### src/rtl/channel_joiner_if.sv
// Handshake bundle between the TDM receive stream and the per-channel outputs.
// master drives the stream side; slave is the joiner itself.
interface channel_joiner_if;
   logic        holder;
   logic [7:0]  data_in;
   logic [3:0]  en;
   logic [7:0]  ch0;
   logic [7:0]  ch1;
   logic [7:0]  ch2;
   logic [7:0]  ch3;
   logic [3:0]  ch_valid;
   logic [1:0]  seg;
   logic [7:0]  sample_idx;
   logic        frame_done;
   logic [15:0] frame_count;
   logic        err_nonzero;

   modport master (
      output holder, data_in, en,
      input  ch0, ch1, ch2, ch3, ch_valid, seg,
      input  sample_idx, frame_done, frame_count, err_nonzero
   );

   modport slave (
      input  holder, data_in, en,
      output ch0, ch1, ch2, ch3, ch_valid, seg,
      output sample_idx, frame_done, frame_count, err_nonzero
   );
endinterface

### src/rtl/channel_joiner.sv
// Four-channel TDM de-multiplexer: rebuilds the transmitter schedule from holder
// and steers each sample into its channel register, counting frames.
module channel_joiner #(
   parameter int LEN0 = 143,
   parameter int LEN1 = 110,
   parameter int LEN2 = 77,
   parameter int LEN3 = 44
) (
   input logic             clk,
   input logic             rst_n,
   channel_joiner_if.slave bus
);
   localparam logic [7:0] L0 = 8'(LEN0 - 1);
   localparam logic [7:0] L1 = 8'(LEN1 - 1);
   localparam logic [7:0] L2 = 8'(LEN2 - 1);
   localparam logic [7:0] L3 = 8'(LEN3 - 1);

   logic [1:0]       r_cur_seg;
   logic [7:0]       r_cur_cnt;
   logic [1:0]       r_tag_seg;
   logic [7:0]       r_tag_cnt;
   logic             r_primed;
   logic [3:0][7:0]  r_ch;
   logic [3:0]       r_ch_valid;
   logic [1:0]       r_seg;
   logic [7:0]       r_idx;
   logic             r_frame_done;
   logic [15:0]      r_frame_count;
   logic             r_err;

   logic [7:0]       w_last;
   logic             w_acc;
   logic             w_en_s;
   logic             w_fdone;

   always_comb begin
      w_last = L0;
      unique case (r_cur_seg)
         2'd0: w_last = L0;
         2'd1: w_last = L1;
         2'd2: w_last = L2;
         2'd3: w_last = L3;
      endcase
   end

   // the transmitter output lags its schedule by one edge, so accept the tag
   // captured on the previous edge
   assign w_acc   = bus.holder & r_primed;
   assign w_en_s  = bus.en[r_tag_seg];
   assign w_fdone = w_acc && (r_tag_seg == 2'd3) && (r_tag_cnt == L3);

   always_ff @(posedge clk or negedge rst_n) begin
      if (!rst_n) begin
         r_cur_seg <= '0;
         r_cur_cnt <= '0;
         r_tag_seg <= '0;
         r_tag_cnt <= '0;
         r_primed  <= 1'b0;
      end else if (!bus.holder) begin
         r_cur_seg <= '0;
         r_cur_cnt <= '0;
         r_primed  <= 1'b0;
      end else begin
         r_tag_seg <= r_cur_seg;
         r_tag_cnt <= r_cur_cnt;
         r_primed  <= 1'b1;
         if (r_cur_cnt == w_last) begin
            r_cur_cnt <= '0;
            r_cur_seg <= r_cur_seg + 2'd1;
         end else begin
            r_cur_cnt <= r_cur_cnt + 8'd1;
         end
      end
   end

   always_ff @(posedge clk or negedge rst_n) begin
      if (!rst_n) begin
         r_ch          <= '0;
         r_ch_valid    <= '0;
         r_seg         <= '0;
         r_idx         <= '0;
         r_frame_done  <= 1'b0;
         r_frame_count <= '0;
         r_err         <= 1'b0;
      end else begin
         r_ch_valid   <= '0;
         r_frame_done <= w_fdone;
         if (w_acc) begin
            r_seg <= r_tag_seg;
            r_idx <= r_tag_cnt;
            if (w_en_s) begin
               r_ch[r_tag_seg] <= bus.data_in;
               r_ch_valid      <= 4'b0001 << r_tag_seg;
            end else if (bus.data_in != 8'd0) begin
               r_err <= 1'b1;
            end
            if (w_fdone) r_frame_count <= r_frame_count + 16'd1;
         end
      end
   end

   assign bus.ch0         = r_ch[0];
   assign bus.ch1         = r_ch[1];
   assign bus.ch2         = r_ch[2];
   assign bus.ch3         = r_ch[3];
   assign bus.ch_valid    = r_ch_valid;
   assign bus.seg         = r_seg;
   assign bus.sample_idx  = r_idx;
   assign bus.frame_done  = r_frame_done;
   assign bus.frame_count = r_frame_count;
   assign bus.err_nonzero = r_err;
endmodule
### src/flat_wrapper.sv
// flat-port wrapper written by rule: the top's interface ports become plain ports
module channel_joiner_flat 
#(
   parameter int LEN0 = 143,
   parameter int LEN1 = 110,
   parameter int LEN2 = 77,
   parameter int LEN3 = 44
)
  (clk, rst_n, bus_holder, bus_data_in, bus_en, bus_ch0, bus_ch1, bus_ch2, bus_ch3, bus_ch_valid, bus_seg, bus_sample_idx, bus_frame_done, bus_frame_count, bus_err_nonzero);
  channel_joiner_if bus_i ();
  input logic clk;
  input logic rst_n;
  input wire logic [$bits(bus_i.holder)-1:0] bus_holder;
  input wire logic [$bits(bus_i.data_in)-1:0] bus_data_in;
  input wire logic [$bits(bus_i.en)-1:0] bus_en;
  output wire logic [$bits(bus_i.ch0)-1:0] bus_ch0;
  output wire logic [$bits(bus_i.ch1)-1:0] bus_ch1;
  output wire logic [$bits(bus_i.ch2)-1:0] bus_ch2;
  output wire logic [$bits(bus_i.ch3)-1:0] bus_ch3;
  output wire logic [$bits(bus_i.ch_valid)-1:0] bus_ch_valid;
  output wire logic [$bits(bus_i.seg)-1:0] bus_seg;
  output wire logic [$bits(bus_i.sample_idx)-1:0] bus_sample_idx;
  output wire logic [$bits(bus_i.frame_done)-1:0] bus_frame_done;
  output wire logic [$bits(bus_i.frame_count)-1:0] bus_frame_count;
  output wire logic [$bits(bus_i.err_nonzero)-1:0] bus_err_nonzero;
  assign bus_i.holder = bus_holder;
  assign bus_i.data_in = bus_data_in;
  assign bus_i.en = bus_en;
  assign bus_ch0 = bus_i.ch0;
  assign bus_ch1 = bus_i.ch1;
  assign bus_ch2 = bus_i.ch2;
  assign bus_ch3 = bus_i.ch3;
  assign bus_ch_valid = bus_i.ch_valid;
  assign bus_seg = bus_i.seg;
  assign bus_sample_idx = bus_i.sample_idx;
  assign bus_frame_done = bus_i.frame_done;
  assign bus_frame_count = bus_i.frame_count;
  assign bus_err_nonzero = bus_i.err_nonzero;
  channel_joiner #(.LEN0(LEN0), .LEN1(LEN1), .LEN2(LEN2), .LEN3(LEN3)) u_core (.clk(clk), .rst_n(rst_n), .bus(bus_i));
endmodule
### config.mk
export PLATFORM = ihp-sg13g2
export DESIGN_NAME = channel_joiner_flat
export DESIGN_NICKNAME = d
export VERILOG_FILES = /design/src/rtl/channel_joiner_if.sv /design/src/rtl/channel_joiner.sv /design/src/flat_wrapper.sv
export SDC_FILE = /design/constraint.sdc
export NUM_CORES = 1
export LEC_CHECK = 0
export BUFFER_PORTS_ARGS = -buffer_cell sg13g2_buf_2
export CORE_UTILIZATION = 41
export DETAILED_ROUTE_END_ITERATION = 6
export SETUP_SLACK_MARGIN = 0.2
export SLEW_MARGIN = 20
export SYNTH_ARGS = -nofsm -noshare
export SYNTH_HDL_FRONTEND = slang
export SYNTH_SLANG_ARGS = --single-unit
### constraint.sdc
create_clock -name clk -period 3.1 [get_ports clk]
set_clock_uncertainty 0.1 [all_clocks]
set_input_delay 0.62 -clock clk [delete_from_list [all_inputs] [get_ports clk]]
set_output_delay 0.62 -clock clk [all_outputs]
set_load 0.02 [all_outputs]
==> impl_metrics.tcl, run 1 <==
set metrics [dict create \
    outcome "complete, but fails checks" \
    violations "max-fanout violations" \
    drv_fanout 1 \
    die_w_um 161 \
    setup_viol 0 \
    cts_root_buf "buf_4" \
    hp-class "reg -> reg" \
    path_class "in -> reg" \
    worstPathArrival_ns 1.73 \
    grt_pass1_wl_mm 17.2 \
    power_leakage_nw 513 \
    post-cts-setup-buffer-count 0 \
    setup_ws_ns 1.48 \
    fin_crit_ns 1.62 \
    fillerInstances 843 \
    cap_violations 0 \
    firstDrtPassIters 4 \
    core_um2 15200 \
    start_util 0.427 \
    ys_seq_area_frac 0.644 \
    htreeDepth 4 \
    final-max-slew-violation-count 0 \
    holdBufCountCts 0 \
    required_ns 3.21 \
    critPathCaptureType "flop" \
    rsz0062_at_grt "false" \
    routed_wl_mm 11.1 \
    num_vias 2252 \
    fin_crit_sh 0.523 \
    placementRows 32 \
    fp.dieArea_um2 25800 \
    clock_latency_ns 0.33 \
    synth.avg_cell_area_um2 24.6 \
    power_density_nw_per_um2 307 \
    synth_area_um2 6470 \
    ctsLongestPathBuffers 2 \
    cts_resized 0 \
    ir_drop_mv 3.90 \
    final.setup.tns_ns 0 \
    n_antenna_cell 0 \
    dr.first_iter.drc_count 118 \
    cp-start-kind "input pin" \
    synth_seq_cells 85 \
    drc 0 \
    yosysWarnings 1 \
    synth_nets 278 \
    dp_slack_ns 1.15 \
    layout.cells.non_filler 381 \
    tightest_slew_ns 0.565 \
    post_drt_wl_per_cell_um 29.0 \
    layout-drive-gt1-share 0.270 \
    viasPerCell 5.91 \
    gp_congestion 0.462 \
    cts_made_buffers 17 \
    hold_viol_final 0 \
    cts.clk_slew.worst_paths_ns 0.03 \
    slew-limit-headroom 0.775 \
    syn_inst 263 \
    grt-ovfl-total 0 \
    max_clock_freq_ghz 0.617 \
    clock-sinks 85 \
    post-place-cells 353 \
    area_growth_pct 18.2 \
    io_pins 79 \
    grt_pass1_vias 2411 \
    post-dp-hpwl_mm 8.55 \
    grt_start_max_net_pins 17 \
    io_buffers 78 \
    taps 0 \
    p_total_mw 2.35 \
    yosysUniqueCellTypes 31 \
    globalRouteTotalUtil 0.0596 \
    crit_fanout 8 \
    nets 387 \
    antenna_found_initial 0 \
    ant_nets 0 \
    tritoncts "built" \
    die_height_um 161 \
]
area by class of cell:
class | instances | area, um2 | area share
clock buffers | 17 | 392 | 0.0512
repair buffers | 100 | 867 | 0.113
clock inverters | 11 | 59.9 | 0.00783
multi-input cells | 158 | 2110 | 0.276
inverters | 10 | 54.4 | 0.00712
flip-flops and latches | 85 | 4160 | 0.544
per-stage QoR:
| step | hold WS (ns) | area [um2] | util |
|---|---|---|---|
| floorplan | 0.186 | 6470 | - |
| detailed placement | 0.175 | 7200 | 0.475 |
| global placement | 0.170 | 7200 | 0.475 |
| finish | 0.178 | 7650 | 0.505 |
| CTS | 0.185 | 7650 | 0.505 |
| global route | 0.203 | 7650 | 0.505 |
metal layers:
layer | GRT usage | wire (um)
Metal2 | 0.148 | 5950
Metal4 | 0 | 80
Metal3 | 0.0965 | 5020
Metal5 | 0 | 0
logic make-up (layout without fill, tap and decap cells):
| logic type | after synthesis | in the layout | synth area share |
|---|---|---|---|
| xor gates and xnor gates | 24 | 24 | 0.0538 |
| muxes | 52 | 52 | 0.149 |
| and+or+nand+nor | 67 | 67 | 0.0993 |
| buffers and inverters | 20 | 138 | 0.0303 |
| AOI/OAI and AO/OA | 15 | 15 | 0.0238 |
| DFF | 85 | 85 | 0.644 |
power breakdown:
part	internal, mW	total, mW	switching (mW)
Sequential	1.53	1.55	0.0197
Combinational	0.0524	0.116	0.0637
Clock	0.399	0.677	0.277
registers in the layout, summed over array words and instances, names as in the netlist, 8 cells and up:
signal	flops
u_core.bus.ch2	8
u_core.bus.ch3	8
u_core.r_cur_cnt	8
u_core.bus.sample_idx	8
u_core.r_tag_cnt	8
u_core.bus.ch1	8
u_core.bus.frame_count	16
u_core.bus.ch0	8
final timing paths:
check	from	end	slack [ns]	cells past startpoint
worst max-delay path	bus_holder	u_core.bus.ch2[7]	1.48	5
max in group asynchronous	rst_n	u_core.bus.ch_valid[0]	1.77	4
min in group asynchronous	rst_n	u_core.r_tag_cnt[2]	0.43	1
worst max register to register	u_core.r_tag_seg[1]	u_core.bus.ch2[7]	1.57	4
worst min register to register	u_core.bus.frame_count[15]	u_core.bus.frame_count[15]	0.18	1
worst min-delay path	u_core.bus.frame_count[15]	u_core.bus.frame_count[15]	0.18	1
Yosys cell counts (all sizes together):
master	count	area, um2
a21o	3	38.1
a21oi	3	27.2
a221oi	1	14.5
a22oi	1	10.8
and2	2	18.1
and4	4	58.1
buf	10	142
dfrbpq	85	4160
inv	10	54.4
mux2	51	927
mux4	1	38.1
nand2	12	90.7
nand2b	2	18.1
nand3	8	72.6
nand3b	1	12.7
nand4	9	98.0
nor2	16	127
nor2b	3	27.2
nor3	2	32.7
nor4	5	54.4
o21ai	7	63.5
or2	2	18.1
or3	1	14.5
xnor2	17	247
xor2	7	102
critical path: stages:
cell,delay [ns]
buf_2,0.07
nand2_2,0.11
nor4_1,0.47
buf_1,0.27
mux2_1,0.19
layout by cell type (no fill, tap or decap), types with 2 or more instances in the layout:
| cell | synthesis | layout |
|---|---|---|
| dfrbpq_1 | 85 | 85 |
| buf_2 | 0 | 78 |
| mux2_1 | 50 | 50 |
| buf_1 | 6 | 22 |
| inv_1 | 10 | 21 |
| xnor2_1 | 17 | 17 |
| buf_8 | 1 | 16 |
| nor2_1 | 13 | 13 |
| nand2_1 | 11 | 11 |
| nand4_1 | 9 | 9 |
| nand3_1 | 8 | 8 |
| o21ai_1 | 7 | 7 |
| xor2_1 | 7 | 7 |
| nor4_1 | 5 | 5 |
| and4_1 | 4 | 4 |
| a21oi_1 | 3 | 3 |
| a21o_1 | 3 | 3 |
| nor2b_1 | 3 | 3 |
| nor2_2 | 3 | 3 |
| and2_1 | 2 | 2 |
| or2_1 | 2 | 2 |
| nand2b_1 | 2 | 2 |
| nor3_2 | 2 | 2 |
No activity file was read; power rests on OpenSTA's default activity.
==> inputs of run 2 (changes only) <==
--- a/config.mk
+++ b/config.mk
@@ -5,9 +5,11 @@
 export SDC_FILE = /design/constraint.sdc
 export NUM_CORES = 1
 export LEC_CHECK = 0
+export ABC_AREA = 1
 export BUFFER_PORTS_ARGS = -buffer_cell sg13g2_buf_2
 export CORE_UTILIZATION = 41
 export DETAILED_ROUTE_END_ITERATION = 6
+export PLACE_DENSITY = 0.67
 export SETUP_SLACK_MARGIN = 0.2
 export SLEW_MARGIN = 20
 export SYNTH_ARGS = -nofsm -noshare
==> constraint.sdc (replaced) <==
create_clock -name clk -period 1.31 [get_ports clk]
set_clock_uncertainty 0.1 [all_clocks]
set_input_delay 0.262 -clock clk [delete_from_list [all_inputs] [get_ports clk]]
set_output_delay 0.262 -clock clk [all_outputs]
set_load 0.02 [all_outputs]
==> run 2 against run 1 <==
  * The flow still finishes with violations (max-fanout violations)
  * Total power rose to 2.9 times the previous value
  * Final area rose by 16%
  * Global-route usage is 0.96 points higher
  * Worst hold slack worse by 0.11 ns
  * Non-clock buffer count grew 65
  * Sequential power grew to 2.7 times the previous value
  * Cell count up 41%
  * Die area fell by 0.50%
  * Clock power up 140%
  * Via count is 31% higher
  * Critical endpoint is now u_core.bus.frame_count[14]
  * Largest cell class unchanged
  * Highest routed layer unchanged
==> impl_metrics.tcl, run 2 <==
set metrics [dict create \
    r2r-start "u_core.bus.frame_count[1]" \
    grt_start_max_net_pins 17 \
    synth_area_um2 6430 \
    ys_seq_area_frac 0.648 \
    placementRows 32 \
    core_um2 15100 \
    cp-start-kind "flop" \
    fillerInstances 794 \
    post_drt_wl_per_cell_um 24.7 \
    firstDrtPassIters 4 \
    die_height_um 160 \
    violations "max-fanout violations" \
    globalRouteTotalUtil 0.0692 \
    taps 0 \
    nets 544 \
    required_ns 1.43 \
    r2r_cells 9 \
    synth_top_cell_by_area "dfrbpq_1" \
    die_w_um 160 \
    fin_crit_sh 0.978 \
    rsz0062_at_grt "true" \
    ir_drop_mv 12.4 \
    postPlaceCellArea_um2 7500 \
    grt-ovfl-total 0 \
    layout-drive-gt1-share 0.413 \
    largest_register_ff_count 16 \
    clkPwrFrac 0.236 \
    netSwitchingFraction 0.210 \
    antenna_found_initial 0 \
    clock-sinks 85 \
    drc 0 \
    routed_wl_mm 13.3 \
    start_util 0.426 \
    hold_viol_final 0 \
    crit_fanout 3 \
    layout.cells.non_filler 538 \
    ctsLongestPathBuffers 2 \
    post-dp-hpwl_mm 9.66 \
    tritoncts "built" \
    ant_nets 0 \
    io_pins 79 \
    power_leakage_nw 455 \
    final_cell_mix "88 x buf_2, 70 x dfrbpq_1, 58 x o21ai_1" \
    post-place-cells 474 \
    final.setup.tns_ns 0 \
    finalInstanceArea_um2 8860 \
    cp_top_family "simple AND/OR/NAND/NOR gates" \
    cpPeakStageDelay_ns 0.19 \
    crit_top_cell "nand2_2" \
    ys_top_cells_by_count "85 x dfrbpq_1, 74 x nand2_1, 58 x o21ai_1" \
    gp_congestion 0.485 \
    syn_inst 355 \
    crit_buf_inv 0 \
    intPower_mw 5.44 \
    final-max-slew-violation-count 0 \
    fp.dieArea_um2 25700 \
    critPathCaptureType "flop" \
    holdBufCountCts 0 \
    layout_commonest_cell "buf_2" \
    hold_ws_ns 0.0723 \
    yosysMostFrequentCell "dfrbpq_1" \
    hp-class "in -> async" \
    synth_top_area_frac 0.648 \
    dr.first_iter.drc_count 126 \
    worstPathArrival_ns 1.40 \
    cap_violations 0 \
    clock_latency_ns 0.33 \
    max_clock_freq_ghz 0.781 \
    area_growth_pct 37.8 \
    n_antenna_cell 0 \
    power_frac_comb 0.148 \
    setup_viol 0 \
    grt_pass1_vias 2916 \
    num_vias 2953 \
    slew-limit-headroom 0.906 \
    io_buffers 78 \
    synth_nets 370 \
    r2r_slack_ns 0.03 \
    yosysUniqueCellTypes 25 \
    synth.avg_cell_area_um2 18.1 \
    synth_seq_cells 85 \
    cts.clk_slew.worst_paths_ns 0.03 \
    htreeDepth 4 \
    cts_made_buffers 17 \
    grt_pass1_wl_mm 20.1 \
    viasPerCell 5.49 \
    r2r-end "u_core.bus.frame_count[14]" \
    crit_chain "nand2_2 > nor2_2 > nand4_1 > nor3_2 > nand4_1 > nor3_2 > nand2_2 > nand2_2 > nand2_1" \
    path_class "reg -> reg" \
    worst_path_max_delay_cell "dfrbpq_2" \
    fin_crit_ns 1.28 \
    tightest_slew_ns 0.236 \
    drv_fanout 1 \
    yosysWarnings 1 \
    synth_area_leaders "dfrbpq_1 65%, nand2_1 8.4%, o21ai_1 8.2%" \
    p_switching_mw 1.44 \
    seq_power_share 0.616 \
    outcome "complete, but fails checks" \
    power_density_nw_per_um2 777 \
    synthFlopType "dfrbpq_1" \
    cts_root_buf "buf_4" \
]
run 2: changes by cell type in the layout (fill, tap and decap cells not counted), moves of 9 or more:
cell	before	now
o21ai_1	7	58
nand2_1	11	45
nor3_2	2	11
buf_1	22	52
nor2_2	3	12
dfrbpq_1	85	70
buf_2	78	88
dfrbpq_2	0	15
buf_8	16	38
nand2_2	1	34
inv_1	21	41
inv_2	0	11
mux2_1	50	0
run 2: layer usage:
layer / part of all wire / routed length (um) / global-route usage
Metal4: 0.012 / 163 / 0
Metal2: 0.58 / 7660 / 0.185
Metal3: 0.41 / 5480 / 0.102
Metal5: 0 / 0 / 0
run 2: final cells by class:
type / count / area (um2) / area share
repair buffers: 165 / 1770 / 0.200
multi-input cells: 217 / 2170 / 0.245
clock inverters: 11 / 59.9 / 0.00676
flip-flops and latches: 85 / 4190 / 0.473
inverters: 43 / 272 / 0.0307
clock buffers: 17 / 392 / 0.0443
run 2: worst max path at each step:
stage,startpoint,end,slack [ns],depth (start not counted)
finish,u_core.bus.frame_count[1],u_core.bus.frame_count[14],0.03,9
global route,u_core.bus.frame_count[1],u_core.bus.frame_count[15],-0.09,8
CTS,u_core.bus.frame_count[1],u_core.bus.frame_count[14],0.03,9
detailed placement,bus_en[3],u_core.bus.ch1[5],-0.06,9
global placement,bus_holder,u_core.bus.frame_count[8],0.03,10
floorplan,bus_holder,u_core.bus.frame_count[8],0.08,10
run 2: cell families after synthesis:
family / Yosys count / share of synthesized area
buffers and inverters: 53 / 0.0528
AOI/OAI and AO/OA: 63 / 0.0889
DFF: 85 / 0.648
xor gates and xnor gates: 14 / 0.0316
and+or+nand+nor: 140 / 0.179
run 2: power groups by stage:
stage	combinational (mW)	sequential, mW	clock [mW]
5_1_grt	1.10	4.27	1.77
6_report	1.02	4.24	1.62
2_1_floorplan	0.250	4.44	0
3_5_place_dp	0.923	4.25	0
3_3_place_gp	0.905	4.24	0
4_1_cts	0.955	4.22	1.65
run 2: per-stage QoR:
stage | setup WS, ns | power (mW) | util
after global placement | 0.0305 | 5.15 | 0.497
after floorplan | 0.0802 | 4.69 | -
after global routing | -0.0913 | 7.14 | 0.587
after CTS | 0.0251 | 6.83 | 0.546
final | 0.0294 | 6.88 | 0.587
after detailed placement | -0.0593 | 5.17 | 0.497
run 2: timing repair:
action                     4_1_cts  5_1_grt
pin swaps                       16       14
setup buffers                   18       18
setup endpoints to repair       60       66
resized for setup               37       83
==> inputs of run 3 (changes only) <==
--- a/config.mk
+++ b/config.mk
@@ -10,6 +10,7 @@
 export CORE_UTILIZATION = 41
 export DETAILED_ROUTE_END_ITERATION = 6
 export PLACE_DENSITY = 0.67
+export REMOVE_ABC_BUFFERS = 1
 export SETUP_SLACK_MARGIN = 0.2
 export SLEW_MARGIN = 20
 export SYNTH_ARGS = -nofsm -noshare
==> run 3 against run 2 <==
  * The flow finishes with violations (max-fanout violations, negative setup slack)
  * Critical path depth is 2 higher
  * Fmax is 2.6% lower
  * First-iteration DRC count is 8.7% higher
  * Setup slack worse by 0.034 ns
  * Register-to-register slack worse by 0.03 ns
  * Die area stayed put
  * Non-clock buffer count is 2 lower
  * Clock-buffer cell count stayed put
  * Critical endpoint is now u_core.bus.frame_count[9]
==> impl_metrics.tcl, run 3 (synthesis gave the netlist of run 2 again) <==
set metrics [dict create \
    outcome "complete, but fails checks" \
    violations "max-fanout violations, negative setup slack" \
    dr.first_iter.drc_count 137 \
    die_height_um 160 \
    cap_violations 0 \
    grt_pass1_vias 2950 \
    cts.clk_slew.worst_paths_ns 0.03 \
    fillerInstances 826 \
    post-dp-hpwl_mm 9.08 \
    io_buffers 78 \
    grt_pass1_wl_mm 19.3 \
    post-place-cells 471 \
    fp.dieArea_um2 25700 \
    num_vias 2879 \
    grt-ovfl-total 0 \
    tritoncts "built" \
    max_clock_freq_ghz 0.761 \
    final_cell_mix "92 x buf_2, 74 x dfrbpq_1, 58 x o21ai_1" \
    start_util 0.426 \
    tightest_slew_ns 0.190 \
    hold_viol_final 0 \
    drv_fanout 1 \
    rsz0062_at_grt "true" \
    placementRows 32 \
    gp_congestion 0.497 \
    critPathCaptureType "flop" \
    io_pins 79 \
    drc 0 \
    clock-sinks 85 \
    cts_root_buf "buf_4" \
    power_density_nw_per_um2 788 \
    post_drt_wl_per_cell_um 23.5 \
    setup_viol 1 \
    crit_fanout 3 \
    path_class "reg -> reg" \
    core_um2 15100 \
    setup_ws_ns -0.00452 \
    cp-start-kind "flop" \
    grt_start_max_net_pins 17 \
    holdBufCountCts 0 \
    globalRouteTotalUtil 0.0664 \
    clock_latency_ns 0.33 \
    viasPerCell 5.37 \
    nets 542 \
    required_ns 1.42 \
    ctsLongestPathBuffers 2 \
    routed_wl_mm 12.6 \
    fin_crit_ns 1.31 \
    power_leakage_nw 453 \
    ir_drop_mv 9.58 \
    post-route-util 0.579 \
    slew-limit-headroom 0.924 \
    taps 0 \
    area_growth_pct 35.9 \
    antenna_found_initial 0 \
    firstDrtPassIters 4 \
    layout-drive-gt1-share 0.412 \
    n_antenna_cell 0 \
    worstPathArrival_ns 1.43 \
    hp-class "in -> reg" \
    fin_crit_sh 1.00 \
    die_w_um 160 \
    ant_nets 0 \
    htreeDepth 4 \
    cts_made_buffers 17 \
    layout.cells.non_filler 536 \
    final-max-slew-violation-count 0 \
    layout_commonest_cell "buf_2" \
    largest_register_ff_count 16 \
]
run 3: cell types whose count changed in the layout (fill, tap and decap cells not counted), sizes merged:
cell | previous run | this run
buf | 182 | 180
run 3: what timing repair did:
item                                    CTS  global route
gates resized for setup                  41            73
pin swaps                                10            24
endpoints found under the setup margin   63            67
setup buffers                            22            15
run 3: through the flow:
| step | area, um2 | hold WS, ns | setup WS [ns] | setup TNS, ns | total power [mW] |
|---|---|---|---|---|---|
| floorplan | 6330 | 0.175 | -0.0241 | -0.0438 | 4.67 |
| finish | 8740 | 0.0799 | -0.00452 | -0.00452 | 6.88 |
| CTS | 8290 | 0.0659 | 0.0375 | 0 | 6.82 |
| global route | 8740 | 0.0601 | -0.105 | -0.537 | 7.15 |
| global placement | 7500 | 0.176 | 0.0550 | 0 | 5.14 |
| detailed placement | 7500 | 0.175 | 0.0356 | 0 | 5.17 |
run 3: worst paths after layout:
kind | cells past startpoint | start | slack, ns | to
min in group asynchronous | 1 | rst_n | 0.09 | u_core.bus.ch0[3]
max in group asynchronous | 3 | rst_n | 0.65 | u_core.r_tag_cnt[4]
max | 11 | u_core.bus.frame_count[3] | -0.005 | u_core.bus.frame_count[9]
min reg2reg | 1 | u_core.bus.frame_count[15] | 0.18 | u_core.bus.frame_count[15]
min | 2 | bus_holder | 0.08 | u_core.r_primed
max reg2reg | 11 | u_core.bus.frame_count[3] | -0.005 | u_core.bus.frame_count[9]
run 3: layout make-up:
type	count	area [um2]	area share
Sequential cell	85	4180	0.479
Multi-Input combinational cell	217	2190	0.251
Timing Repair Buffer	163	1630	0.187
Clock buffer	17	392	0.0449
Inverter	43	276	0.0316
Clock inverter	11	59.9	0.00685
run 3: power by group:
group	switching [mW]	internal [mW]	total [mW]
Sequential	0.185	4.07	4.25
Clock	0.669	0.945	1.61
Combinational	0.580	0.435	1.01
run 3: worst max-delay path, stage by stage (launching register included):
cell      delay, ns
dfrbpq_2       0.19
nand2_2        0.05
nor2_2         0.07
nand4_1        0.13
nor3_2         0.15
buf_1          0.11
buf_1          0.07
buf_1          0.06
buf_2          0.07
buf_2          0.07
nand2_2        0.04
xnor2_1        0.08
run 3: metal layers:
layer	routed length, um	up-vias	part of all wire	global-route usage
Metal4	134	0	0.011	0
Metal2	7720	1272	0.61	0.184
Metal3	4750	35	0.38	0.0930
Metal5	0	-	0	0
Metal1	-	1572	-	-
